[config.mk]
export PLATFORM = ihp-sg13g2
export DESIGN_NAME = fpu_wb_master
export DESIGN_NICKNAME = d
export VERILOG_FILES = /design/src/rtl/fpu_wb_master.sv
export SDC_FILE = /design/constraint.sdc
export NUM_CORES = 1
export LEC_CHECK = 0
export BUFFER_PORTS_ARGS = -buffer_cell sg13g2_buf_2
export CORE_UTILIZATION = 54
export CTS_CLUSTER_SIZE = 8
export DETAILED_ROUTE_END_ITERATION = 6
export PLACE_DENSITY = 0.82
export SLEW_MARGIN = 5
export SYNTH_ARGS = -nofsm -noshare
export SYNTH_HDL_FRONTEND = slang
export SYNTH_SLANG_ARGS = --single-unit
[constraint.sdc]
create_clock -name wb_clk_i -period 2.4 [get_ports wb_clk_i]
set_clock_uncertainty 0.15 [all_clocks]
set_input_delay 0.24 -clock wb_clk_i [delete_from_list [all_inputs] [get_ports wb_clk_i]]
set_output_delay 0.24 -clock wb_clk_i [all_outputs]
set_load 0.02 [all_outputs]
[src/rtl/fpu_wb_master.sv]
// Wishbone classic initiator that runs one FPU command on the FPU register block:
// it writes the operands, polls status until a result is valid, then reads the result and exceptions back.
module fpu_wb_master #(
  parameter logic [31:0] BASE_ADDR = 32'h3000_0000,
  parameter logic [7:0]  OFS_A     = 8'h00,
  parameter logic [7:0]  OFS_B     = 8'h04,
  parameter logic [7:0]  OFS_C     = 8'h08,
  parameter logic [7:0]  OFS_FRM   = 8'h0C,
  parameter logic [7:0]  OFS_OP    = 8'h10,
  parameter logic [7:0]  OFS_STAT  = 8'h14,
  parameter logic [7:0]  OFS_RES   = 8'h18,
  parameter logic [7:0]  OFS_EXC   = 8'h1C,
  parameter logic [15:0] TIMEOUT   = 16'd1023
) (
  input  logic        wb_clk_i,
  input  logic        wb_rst_i,
  input  logic        cmd_valid,
  output logic        cmd_ready,
  input  logic [31:0] cmd_opa,
  input  logic [31:0] cmd_opb,
  input  logic [31:0] cmd_opc,
  input  logic [2:0]  cmd_frm,
  input  logic [12:0] cmd_op,
  output logic        rsp_valid,
  input  logic        rsp_ready,
  output logic [31:0] rsp_result,
  output logic [4:0]  rsp_exc,
  output logic        rsp_timeout,
  output logic        wbm_cyc_o,
  output logic        wbm_stb_o,
  output logic        wbm_we_o,
  output logic [3:0]  wbm_sel_o,
  output logic [31:0] wbm_adr_o,
  output logic [31:0] wbm_dat_o,
  input  logic [31:0] wbm_dat_i,
  input  logic        wbm_ack_i,
  output logic [3:0]  dbg_state
);

  localparam logic [3:0] S_IDLE   = 4'd0;
  localparam logic [3:0] S_WR_A   = 4'd1;
  localparam logic [3:0] S_WR_B   = 4'd2;
  localparam logic [3:0] S_WR_C   = 4'd3;
  localparam logic [3:0] S_WR_FRM = 4'd4;
  localparam logic [3:0] S_WR_OP  = 4'd5;
  localparam logic [3:0] S_POLL   = 4'd6;
  localparam logic [3:0] S_RD_RES = 4'd7;
  localparam logic [3:0] S_RD_EXC = 4'd8;
  localparam logic [3:0] S_RESP   = 4'd9;

  logic [3:0]  state;
  logic [3:0]  seq_next;
  logic [31:0] opa_q, opb_q, opc_q;
  logic [2:0]  frm_q;
  logic [12:0] op_q;
  logic [15:0] cnt;
  logic [15:0] cnt_inc;
  logic        cyc_q, we_q;
  logic [31:0] adr_q, dat_q;
  logic [31:0] result_q;
  logic [4:0]  exc_q;
  logic        timeout_q;

  assign cnt_inc = cnt + 16'd1;

  // Handshakes: a command transfers on an edge where cmd_valid && cmd_ready; a response
  // transfers on an edge where rsp_valid && rsp_ready. Both sides hold their payload until then.
  assign cmd_ready   = (state == S_IDLE);
  assign rsp_valid   = (state == S_RESP);
  assign rsp_result  = result_q;
  assign rsp_exc     = exc_q;
  assign rsp_timeout = timeout_q;
  assign wbm_cyc_o   = cyc_q;
  assign wbm_stb_o   = cyc_q;
  assign wbm_we_o    = we_q;
  assign wbm_sel_o   = {4{cyc_q}};
  assign wbm_adr_o   = adr_q;
  assign wbm_dat_o   = dat_q;
  assign dbg_state   = state;

  // Successor of a bus state once its transfer is acknowledged.
  always_comb begin
    seq_next = S_IDLE;
    case (state)
      S_WR_A:   seq_next = S_WR_B;
      S_WR_B:   seq_next = op_q[10] ? S_WR_C : S_WR_FRM;
      S_WR_C:   seq_next = S_WR_FRM;
      S_WR_FRM: seq_next = S_WR_OP;
      S_WR_OP:  seq_next = S_POLL;
      S_POLL:   seq_next = (|wbm_dat_i[12:2]) ? S_RD_RES : S_POLL;
      S_RD_RES: seq_next = S_RD_EXC;
      S_RD_EXC: seq_next = S_RESP;
      default:  seq_next = S_IDLE;
    endcase
  end

  // {we, adr, dat} presented on the first cycle of bus state s.
  function automatic logic [64:0] bus_for(input logic [3:0] s);
    case (s)
      S_WR_B:   bus_for = {1'b1, BASE_ADDR + {24'd0, OFS_B},    opb_q};
      S_WR_C:   bus_for = {1'b1, BASE_ADDR + {24'd0, OFS_C},    opc_q};
      S_WR_FRM: bus_for = {1'b1, BASE_ADDR + {24'd0, OFS_FRM},  {29'd0, frm_q}};
      S_WR_OP:  bus_for = {1'b1, BASE_ADDR + {24'd0, OFS_OP},   {19'd0, op_q}};
      S_POLL:   bus_for = {1'b0, BASE_ADDR + {24'd0, OFS_STAT}, 32'd0};
      S_RD_RES: bus_for = {1'b0, BASE_ADDR + {24'd0, OFS_RES},  32'd0};
      S_RD_EXC: bus_for = {1'b0, BASE_ADDR + {24'd0, OFS_EXC},  32'd0};
      default:  bus_for = {1'b1, BASE_ADDR + {24'd0, OFS_A},    opa_q};
    endcase
  endfunction

  always_ff @(posedge wb_clk_i) begin
    if (wb_rst_i) begin
      state     <= S_IDLE;
      opa_q     <= '0;
      opb_q     <= '0;
      opc_q     <= '0;
      frm_q     <= '0;
      op_q      <= '0;
      cnt       <= '0;
      cyc_q     <= 1'b0;
      we_q      <= 1'b0;
      adr_q     <= '0;
      dat_q     <= '0;
      result_q  <= '0;
      exc_q     <= '0;
      timeout_q <= 1'b0;
    end else begin
      case (state)
        S_IDLE: begin
          if (cmd_valid) begin
            opa_q     <= cmd_opa;
            opb_q     <= cmd_opb;
            opc_q     <= cmd_opc;
            frm_q     <= cmd_frm;
            op_q      <= cmd_op;
            cnt       <= '0;
            result_q  <= '0;
            exc_q     <= '0;
            timeout_q <= 1'b0;
            cyc_q     <= 1'b1;
            we_q      <= 1'b1;
            adr_q     <= BASE_ADDR + {24'd0, OFS_A};
            dat_q     <= cmd_opa;
            state     <= S_WR_A;
          end
        end
        S_RESP: begin
          if (rsp_ready) state <= S_IDLE;
        end
        S_WR_A, S_WR_B, S_WR_C, S_WR_FRM, S_WR_OP, S_POLL, S_RD_RES, S_RD_EXC: begin
          if (wbm_ack_i) begin
            if (state == S_RD_RES) result_q <= wbm_dat_i;
            if (state == S_RD_EXC) exc_q <= wbm_dat_i[4:0];
            if (seq_next == S_POLL && state == S_POLL) begin
              // Polls share one budget across reads rather than restarting per read.
              if (cnt_inc == TIMEOUT) begin
                state     <= S_RESP;
                timeout_q <= 1'b1;
                cyc_q     <= 1'b0;
                we_q      <= 1'b0;
                adr_q     <= '0;
              end else begin
                cnt <= cnt_inc;
              end
            end else if (seq_next == S_RESP) begin
              state <= S_RESP;
              cyc_q <= 1'b0;
              we_q  <= 1'b0;
              adr_q <= '0;
              dat_q <= '0;
            end else begin
              state                <= seq_next;
              cnt                  <= '0;
              {we_q, adr_q, dat_q} <= bus_for(seq_next);
            end
          end else if (state != S_POLL) begin
            if (cnt_inc == TIMEOUT) begin
              state     <= S_RESP;
              timeout_q <= 1'b1;
              result_q  <= '0;
              exc_q     <= '0;
              cyc_q     <= 1'b0;
              we_q      <= 1'b0;
              adr_q     <= '0;
              dat_q     <= '0;
            end else begin
              cnt <= cnt_inc;
            end
          end
        end
        default: begin
          state <= S_IDLE;
          cyc_q <= 1'b0;
          we_q  <= 1'b0;
        end
      endcase
    end
  end

endmodule

==> out/results.tsv, run 1 <==
metric	value	unit
wl_metal4	2910	um
leakage	690	nW
metal3_wirelength	19200	um
clk_latency	0.30	ns
floorplan.rows	48	
place.gp.congestion	0.571	
synth_seq_area_share	0.542	
clockRootBuffer	sg13g2_buf_8	
hold-worst-slack	0.0502	ns
mappedNetlistArea	0.0184	mm2
clkSinkCount	204	
top_level_ports	264	
antenna_found_initial	0	
worstRegToRegCells	9	
max_fanout_violation_count	0	
drt_first_pass_iters	5	
critical_path_class	reg -> reg	
share_of_cells_above_drive_strength_1	0.194	
grt_pass1_wl	70800	um
wl	46700	um
maxSlewViolCount	0	
end_kind	flop	
finalSetupTns	0	ns
tap_cells	0	
ctsHtreeMaxLevel	2	
final.setup.worst_slack	0.213	ns
worst_hold_startpoint	cmd_valid	
vias_per_cell	5.69	
top_area_cell_type_share_of_the_netlist_area	0.542	
p_per_area	485	mW/mm2
drc	0	
post_synthesis_sequential_element_count	204	
ys_types	38	
gr-total-overflow	0	
relSlewSlack	0.829	
dp_worst_setup_slack	0.280	ns
initialDrtViolationCount	849	
reg2reg_to	wbm_dat_o[27]	
critical_path_required	2.41	ns
dp.cells	1624	
cts.clk_slew.worst_paths	0.03	ns
die_x	220	um
hold_viol	0	
hpwl	34000	um
worst_pin_slew	0.428	ns
wl_per_cell	26.5	um
place_area	0.0222	mm2
power.share.clock	0.230	
yosysTopAreaCell	sg13g2_dfrbpq_1	
maximum_clock_frequency	457	MHz
drt.antenna.violating_nets	0	
first_global_vias	10000	
clock_tree_from_tritoncts	done	
period_needed	2.19	ns
final_min_period_over_clock_period	0.911	
power.net_switching	3.56	mW
switching_share	0.289	
core_region_area	0.0334	mm2
netlist_top_cells_area	sg13g2_dfrbpq_1 (54%), sg13g2_nand2_1 (9.3%), sg13g2_a21oi_1 (6.0%)	
instances_no_fill	1765	
hold_path.class	in -> reg	
min_to	rsp_timeout	
worst_r2r_startpoint	cnt[4]	
number_of_setup_violations_in_the_final_report	0	
p_seq_frac	0.475	
area.growth.synth_to_final	37.7	%
run_status	complete, no violations	
synth_warnings	1	
ctsLongestPathBuffers	3	
vdd_ir_drop_max	0.00817	V
cp_max_fo	8	
cts-buffers-inserted	31	
antenna_cells_inserted	0	
hold_depth	2	
comb_power_share	0.295	
initial_core_util	0.552	
rsz0062_at_grt	false	
nets	1913	
timing.max_cap.violations	0	
post_layout_instance_area	0.0254	mm2
vias	10000	
die_footprint	0.0483	mm2
die_h	220	um
layout_commonest_cell	sg13g2_buf_2	
groute.usage.overall	0.125	
internal-power	8.75	mW
grt_start_max_net_pins	9	
placement.io_buffers	263	
most-common-layout-cells	sg13g2_buf_2 (275), sg13g2_nand2_1 (237), sg13g2_dfrbpq_1 (204), sg13g2_tiehi (204), sg13g2_buf_1 (122)	
post_synth.cell_area_avg	16.3	um2
crit_arrival	2.19	ns
r2r_slack	0.21	ns
detail_route.wirelength.metal2	24600	um
worst_setup_path_start_kind	flop	
synthCells	1132	
==> worst max path at each step <==
| stage | cells past startpoint | slack (ns) | from | endpoint |
|---|---|---|---|---|
| 2_1_floorplan | 11 | 0.64 | cnt[6] | wbm_adr_o[10] |
| 3_3_place_gp | 8 | 0.37 | cnt[4] | rsp_result[18] |
| 3_5_place_dp | 8 | 0.28 | cnt[4] | rsp_result[18] |
| 4_1_cts | 8 | 0.26 | cnt[4] | rsp_result[26] |
| 5_1_grt | 8 | 0.08 | cnt[4] | rsp_result[13] |
| 6_report | 9 | 0.21 | cnt[4] | wbm_dat_o[27] |
==> flip-flops by register name, summed over array words and instances (netlist names), 3 cells and up <==
name        cells
dbg_state       4
cnt            16
wbm_dat_o      32
op_q           13
frm_q           3
opc_q          32
rsp_exc         5
opb_q          32
wbm_adr_o      32
rsp_result     32
==> kinds of logic after synthesis <==
kind of cell | after synthesis | share of synthesized area
xor+xnor | 10 | 0.00787
mux | 12 | 0.0119
compound gates | 252 | 0.136
simple gates | 494 | 0.230
other cells | 1 | 0.000393
buf+inv | 159 | 0.0725
flops | 204 | 0.542
==> synthesized netlist by cell type (all sizes together) <==
cell type and n:
tiehi 1, or4 2, and4 5, nand3 35, nand2 237, inv 50, nor2 56, or3 1
xor2 6, nand2b 10, nor3 57, xnor2 4, a21o 8, or2 3, buf 109, nor4 26
and2 23, a22oi 38, nor2b 19, dfrbpq 204, a221oi 20, and3 8, nand3b 5, nand4 7
mux2 12, a21oi 123, o21ai 63
==> what timing repair did <==
action                     CTS  global route
setup buffers                0             0
hold endpoints to repair   107             0
hold buffers               107             0
resized for setup            0             0
setup endpoints to repair    0             0
==> area by class of cell <==
cell class              instances  area, um2
inverters                      50        272
clock inverters                 1       10.9
tie cells                     204       1480
fillers                      1392       8050
repair buffers                505       5140
clock buffers                  33       1390
flip-flops and latches        204       9990
multi-input cells             768       7110
==> worst max-delay path, stage by stage (launching register included) <==
cell and delay [ns]:
sg13g2_dfrbpq_1 0.20, sg13g2_nand4_1 0.27, sg13g2_nor4_2 0.29, sg13g2_mux2_2 0.29, sg13g2_a21oi_2 0.12, sg13g2_buf_1 0.19, sg13g2_buf_2 0.15, sg13g2_buf_1 0.18
sg13g2_nor4_1 0.10, sg13g2_nor3_1 0.10
==> power groups by stage <==
stage                     registers [mW]  logic [mW]  clock network [mW]
after detailed placement            5.89        3.43                   0
after global placement              5.87        3.35                   0
after global routing                5.91        3.96                2.96
after floorplan                     5.97        2.24                   0
final                               5.86        3.63                2.83
after CTS                           5.85        3.56                2.84
==> routing by layer <==
| layer | track usage | share of wire |
|---|---|---|
| Metal5 | 0 | 0.00026 |
| Metal4 | 0.00847 | 0.062 |
| Metal3 | 0.181 | 0.41 |
| Metal2 | 0.327 | 0.53 |
==> metrics by stage <==
| stage | util | total power [mW] |
|---|---|---|
| global placement | 0.665 | 9.22 |
| CTS | 0.759 | 12.2 |
| global route | 0.759 | 12.8 |
| floorplan | - | 8.21 |
| detailed placement | 0.665 | 9.32 |
| finish | 0.759 | 12.3 |
Power figures use the tool's default switching activity.
==> inputs of run 2 (changes only) <==
--- a/config.mk
+++ b/config.mk
@@ -5,11 +5,12 @@
 export SDC_FILE = /design/constraint.sdc
 export NUM_CORES = 1
 export LEC_CHECK = 0
-export BUFFER_PORTS_ARGS = -buffer_cell sg13g2_buf_2
-export CORE_UTILIZATION = 54
+export CORE_UTILIZATION = 55
+export CTS_BUF_LIST = sg13g2_buf_4 sg13g2_buf_8 sg13g2_buf_16
 export CTS_CLUSTER_SIZE = 8
 export DETAILED_ROUTE_END_ITERATION = 6
-export PLACE_DENSITY = 0.82
+export DONT_BUFFER_PORTS = 1
+export PLACE_DENSITY = 0.74
 export SLEW_MARGIN = 5
 export SYNTH_ARGS = -nofsm -noshare
 export SYNTH_HDL_FRONTEND = slang
==> run 2 against run 1 <==
- the flow now finishes with violations (hold timing)
- clock power hardly changed
- combinational power shrank 8.5%
- via count down 6.1%
- setup slack worse by 0.025 ns
- critical endpoint is now opc_q[24]
- first-iteration DRC count shrank 23%
- critical path depth unchanged
- highest routed layer unchanged
==> out/results.tsv, run 2 (synthesis results as in run 1) <==
metric	value	unit	change
antenna_found_initial	0		unchanged
share_of_cells_above_drive_strength_1	0.0516		-0.143
hpwl	31700	um	-6.9%
die_x	218	um	-0.77%
gr-total-overflow	0		unchanged
number_of_setup_violations_in_the_final_report	0		unchanged
ctsHtreeMaxLevel	2		unchanged
critical_path_class	reg -> reg		
setup_fix_buffers_added_after_clock_tree_synthesis	0		unchanged
worst_setup_path_start_kind	flop		
top_level_ports	264		unchanged
failed_checks	hold timing		
critical_path_required	2.43	ns	+0.02 ns
initialDrtViolationCount	653		-23%
clock_tree_from_tritoncts	done		
cp_max_fo	8		unchanged
layout_commonest_cell	sg13g2_nand2_1		
hold_path.class	in -> reg		
floorplan.rows	48		unchanged
worst_pin_slew	0.601	ns	+0.173 ns
vdd_ir_drop_max	0.00561	V	-31%
clockRootBuffer	sg13g2_buf_8		
die_footprint	0.0476	mm2	-1.5%
period_needed	2.21	ns	+0.0251 ns
die_h	218	um	-0.77%
drt.antenna.violating_nets	0		unchanged
cts.clk_slew.worst_paths	0.03	ns	about the same
wl	46500	um	-0.52%
maximum_clock_frequency	452	MHz	-1.1%
area.growth.synth_to_final	31.7	%	
max_fanout_violation_count	0		unchanged
grt_start_max_net_pins	93		+84
run_status	finished, violations left		
relSlewSlack	0.760		-0.0690
cts-buffers-inserted	31		unchanged
rsz0062_at_grt	false		
most-common-layout-cells	sg13g2_nand2_1 (237), sg13g2_dfrbpq_1 (204), sg13g2_tiehi (204)		
end_kind	flop		
grt_pass1_wl	69600	um	-1.7%
wl_per_cell	29.6	um	+12%
drc	0		unchanged
crit_arrival	2.24	ns	+0.05 ns
instances_no_fill	1570		-11%
clkSinkCount	204		unchanged
hold_viol	4		+4
timing.max_cap.violations	0		unchanged
tap_cells	0		unchanged
groute.usage.overall	0.126		+0.000891
leakage	735	nW	+6.5%
antenna_cells_inserted	0		unchanged
finalSetupTns	0	ns	unchanged
place.gp.congestion	0.580		+1.5%
vias_per_cell	6.01		+5.5%
p_per_area	506	mW/mm2	+4.4%
nets	1718		-10%
placement.io_buffers	0		-100%
final_min_period_over_clock_period	0.922		+0.0104
worstRegToRegCells	9		unchanged
hold-worst-slack	-0.0347	ns	-0.0849 ns
hold_depth	2		unchanged
core_region_area	0.0331	mm2	-1.0%
dp.cells	1339		-18%
drt_first_pass_iters	5		unchanged
first_global_vias	9338		-6.9%
ctsLongestPathBuffers	3		unchanged
initial_core_util	0.557		+0.00581
vias	9433		-6.1%
clk_latency	0.30	ns	about the same
maxSlewViolCount	0		unchanged
## run 2: timing repair
item                       in CTS  in global routing
hold endpoints to repair      148                  0
setup endpoints to repair       0                 10
gates resized for setup         0                  3
hold buffers                  189                  0
## run 2: worst paths after layout
kind,endpoint,slack (ns),start
setup / recovery,opc_q[24],0.19,dbg_state[2]
hold / removal,dbg_state[1],-0.03,wb_rst_i
setup reg to reg,opc_q[24],0.19,dbg_state[2]
hold reg to reg,cnt[9],0.15,cnt[9]
## run 2: power breakdown
| group | switching [mW] | internal, mW | total (mW) |
|---|---|---|---|
| sequential | 0.603 | 5.56 | 6.17 |
| clock | 0.981 | 1.84 | 2.82 |
| combinational | 1.92 | 1.39 | 3.32 |
## run 2: layer usage
layer   global-route usage  vias to the layer above  wire length [um]
Metal2               0.326                     4384             24200
Metal4             0.00620                        4              2610
Metal1                   -                     4690                 -
Metal3               0.186                      355             19700
Metal5                   0                        -                40
## run 2: worst max-delay path, stage by stage, from the launching register on
cell and delay [ns]:
sg13g2_dfrbpq_1 0.30, sg13g2_nor4_2 0.21, sg13g2_nand2_1 0.27, sg13g2_buf_1 0.18, sg13g2_buf_2 0.13, sg13g2_buf_1 0.12
sg13g2_buf_1 0.16, sg13g2_nand2_1 0.08, sg13g2_a21oi_1 0.08, sg13g2_dlygate4sd3_1 0.40
## run 2: layout make-up
class,instances,area [um2]
Fill cell,1383,8790
Multi-Input combinational cell,768,7110
Timing Repair Buffer,310,4040
Clock buffer,33,1390
Sequential cell,204,9990
Inverter,50,272
Clock inverter,1,10.9
Tie cell,204,1480
## run 2: metrics by stage
stage               setup WS, ns  cell area (um2)  hold slack (ns)  total power [mW]   util
floorplan                  0.639            19900            0.119              8.21      -
global placement           0.313            19700            0.136              8.89  0.597
detailed placement         0.213            19700            0.139              8.98  0.597
CTS                        0.152            24200          0.00424              12.2  0.732
global route             0.00794            24300           0.0270              12.8  0.734
finish                     0.188            24300          -0.0347              12.3  0.734
==> inputs of run 3 (changes only) <==
--- a/config.mk
+++ b/config.mk
@@ -5,12 +5,14 @@
 export SDC_FILE = /design/constraint.sdc
 export NUM_CORES = 1
 export LEC_CHECK = 0
-export CORE_UTILIZATION = 55
+export CELL_PAD_IN_SITES_DETAIL_PLACEMENT = 0
+export CELL_PAD_IN_SITES_GLOBAL_PLACEMENT = 2
+export CORE_UTILIZATION = 39
 export CTS_BUF_LIST = sg13g2_buf_4 sg13g2_buf_8 sg13g2_buf_16
 export CTS_CLUSTER_SIZE = 8
 export DETAILED_ROUTE_END_ITERATION = 6
 export DONT_BUFFER_PORTS = 1
-export PLACE_DENSITY = 0.74
+export PLACE_DENSITY_LB_ADDON = 0.1
 export SLEW_MARGIN = 5
 export SYNTH_ARGS = -nofsm -noshare
 export SYNTH_HDL_FRONTEND = slang
==> constraint.sdc (replaced) <==
create_clock -name wb_clk_i -period 2.45 [get_ports wb_clk_i]
set_clock_uncertainty 0.15 [all_clocks]
set_input_delay 0.245 -clock wb_clk_i [delete_from_list [all_inputs] [get_ports wb_clk_i]]
set_output_delay 0.245 -clock wb_clk_i [all_outputs]
set_load 0.02 [all_outputs]
==> run 3 against run 2 <==
- the run still ends with hold timing unresolved
- sequential share of layout area grew 1.9 points
- global-route usage fell by 3.4 points
- count of clock-buffer cells in the layout did not move
- largest cell class unchanged
- setup slack worse by 0.0040 ns
- final cell count decreased by 4.3%
==> out/results.tsv, run 3 (synthesis results as in run 1) <==
metric	value	unit	change
area.growth.synth_to_final	25.9	%	
crit_arrival	2.30	ns	+0.06 ns
place.gp.congestion	0.561		-3.3%
wl_per_cell	30.0	um	+1.2%
worst_setup_path_start_kind	flop		
hold_path.class	in -> reg		
hold_viol	84		+80
final.setup.worst_slack	0.184	ns	-0.00404 ns
hold-worst-slack	-0.0909	ns	-0.0562 ns
cts.clk_slew.worst_paths	0.03	ns	about the same
vias	8517		-9.7%
end_kind	flop		
clockRootBuffer	sg13g2_buf_8		
die_h	252	um	+16%
critical_path_class	reg -> reg		
critical_path_required	2.48	ns	+0.05 ns
metal3_wirelength	20600	um	+4.6%
drc	0		unchanged
number_of_setup_violations_in_the_final_report	0		unchanged
dp_worst_setup_slack	0.317	ns	+0.104 ns
vias_per_cell	5.67		-5.6%
ctsLongestPathBuffers	3		unchanged
first_global_vias	8994		-3.7%
die_x	252	um	+16%
run_status	finished, violations left		
rsz0062_at_grt	false		
clkSinkCount	204		unchanged
maximum_clock_frequency	441	MHz	-2.4%
final_min_period_over_clock_period	0.925		+0.00325
detail_route.wirelength.metal2	23700	um	-1.9%
tap_cells	0		unchanged
placement.io_buffers	0		unchanged
core_region_area	0.0467	mm2	+41%
period_needed	2.27	ns	+0.0540 ns
wl_metal4	733	um	-72%
hpwl	33500	um	+5.8%
initialDrtViolationCount	399		-39%
initial_core_util	0.395		-0.163
drt.antenna.violating_nets	0		unchanged
grt_start_max_net_pins	104		+12%
switching_share	0.287		+0.00245
most-common-layout-cells	sg13g2_nand2_1 (237), sg13g2_dfrbpq_1 (204), sg13g2_tiehi (204)		
power.net_switching	3.37	mW	-3.8%
drt_first_pass_iters	5		unchanged
gr-total-overflow	0		unchanged
max_fanout_violation_count	0		unchanged
instances_no_fill	1502		-4.3%
clock_tree_from_tritoncts	done		
p_per_area	505	mW/mm2	-0.24%
ctsHtreeMaxLevel	2		unchanged
timing.max_cap.violations	0		unchanged
p_seq_frac	0.514		+0.013
die_footprint	0.0637	mm2	+34%
comb_power_share	0.248		-0.021
finalSetupTns	0	ns	unchanged
internal-power	8.36	mW	-5.0%
power.share.clock	0.238		+0.009
antenna_cells_inserted	0		unchanged
maxSlewViolCount	0		unchanged
clk_latency	0.30	ns	about the same
antenna_found_initial	0		unchanged
leakage	1590	nW	+120%
groute.usage.overall	0.0914		-0.0343
wl	45000	um	-3.1%
top_level_ports	264		unchanged
failed_checks	hold timing		
layout_commonest_cell	sg13g2_nand2_1		
cp_max_fo	8		unchanged
vdd_ir_drop_max	0.00681	V	+21%
grt_pass1_wl	67000	um	-3.8%
cts-buffers-inserted	31		unchanged
worst_pin_slew	0.552	ns	-0.0490 ns
dp.cells	1334		-0.37%
nets	1650		-4.0%
floorplan.rows	57		+19%
share_of_cells_above_drive_strength_1	0.0519		+0.000338
cts_resized	0		unchanged
relSlewSlack	0.780		+0.0195
[run 3: layer usage]
layer | vias up | GRT usage | part of all wire
Metal1 | 4546 | - | -
Metal2 | 3868 | 0.222 | 0.53
Metal3 | 103 | 0.151 | 0.46
Metal4 | 0 | 0 | 0.016
Metal5 | - | 0 | 0
[run 3: path summary, 6_finish.rpt]
| kind | startpoint | to | slack (ns) | cells after the start |
|---|---|---|---|---|
| worst max register to register | dbg_state[3] | opb_q[27] | 0.18 | 8 |
| worst max-delay path | dbg_state[3] | opb_q[27] | 0.18 | 8 |
| worst min register to register | opb_q[14] | opb_q[14] | 0.15 | 2 |
| worst min-delay path | wb_rst_i | opb_q[13] | -0.09 | 1 |
[run 3: repair_timing]
item | CTS | global route
hold buffers | 129 | 0
endpoints found under the hold margin | 122 | 0
endpoints found under the setup margin | 0 | 0
setup buffers | 0 | 0
[run 3: cell type report]
cell class	count	area, um2
clock buffer	33	1390
clock inverter	1	10.9
fill	2747	23500
inverter	50	272
multi-input combinational	768	7110
sequential	204	9990
tie	204	1480
timing repair buffer	242	2980
[run 3: critical path, cell delays in order (launching register included)]
cell	delay (ns)
sg13g2_dfrbpq_1	0.32
sg13g2_nor4_2	0.18
sg13g2_buf_1	0.23
sg13g2_and2_1	0.34
sg13g2_buf_4	0.22
sg13g2_buf_1	0.15
sg13g2_nand2_1	0.09
sg13g2_a21oi_1	0.08
sg13g2_dlygate4sd3_1	0.38
[run 3: per-stage QoR]
stage | area, um2 | hold slack (ns) | power (mW) | util
final | 23200 | -0.0909 | 11.7 | 0.497
after global routing | 23200 | 0.0108 | 12.4 | 0.497
after CTS | 23200 | 0.000246 | 11.8 | 0.496
after detailed placement | 19700 | 0.141 | 8.84 | 0.421
after global placement | 19700 | 0.138 | 8.84 | 0.421
after floorplan | 19900 | 0.119 | 8.04 | -
[run 3: power groups by stage]
stage	Combinational (mW)	Sequential, mW	Clock [mW]
2_1_floorplan	2.19	5.85	0
3_3_place_gp	2.76	6.09	0
3_5_place_dp	2.75	6.09	0
4_1_cts	2.92	6.05	2.85
5_1_grt	3.30	6.10	2.96
6_report	2.91	6.03	2.79
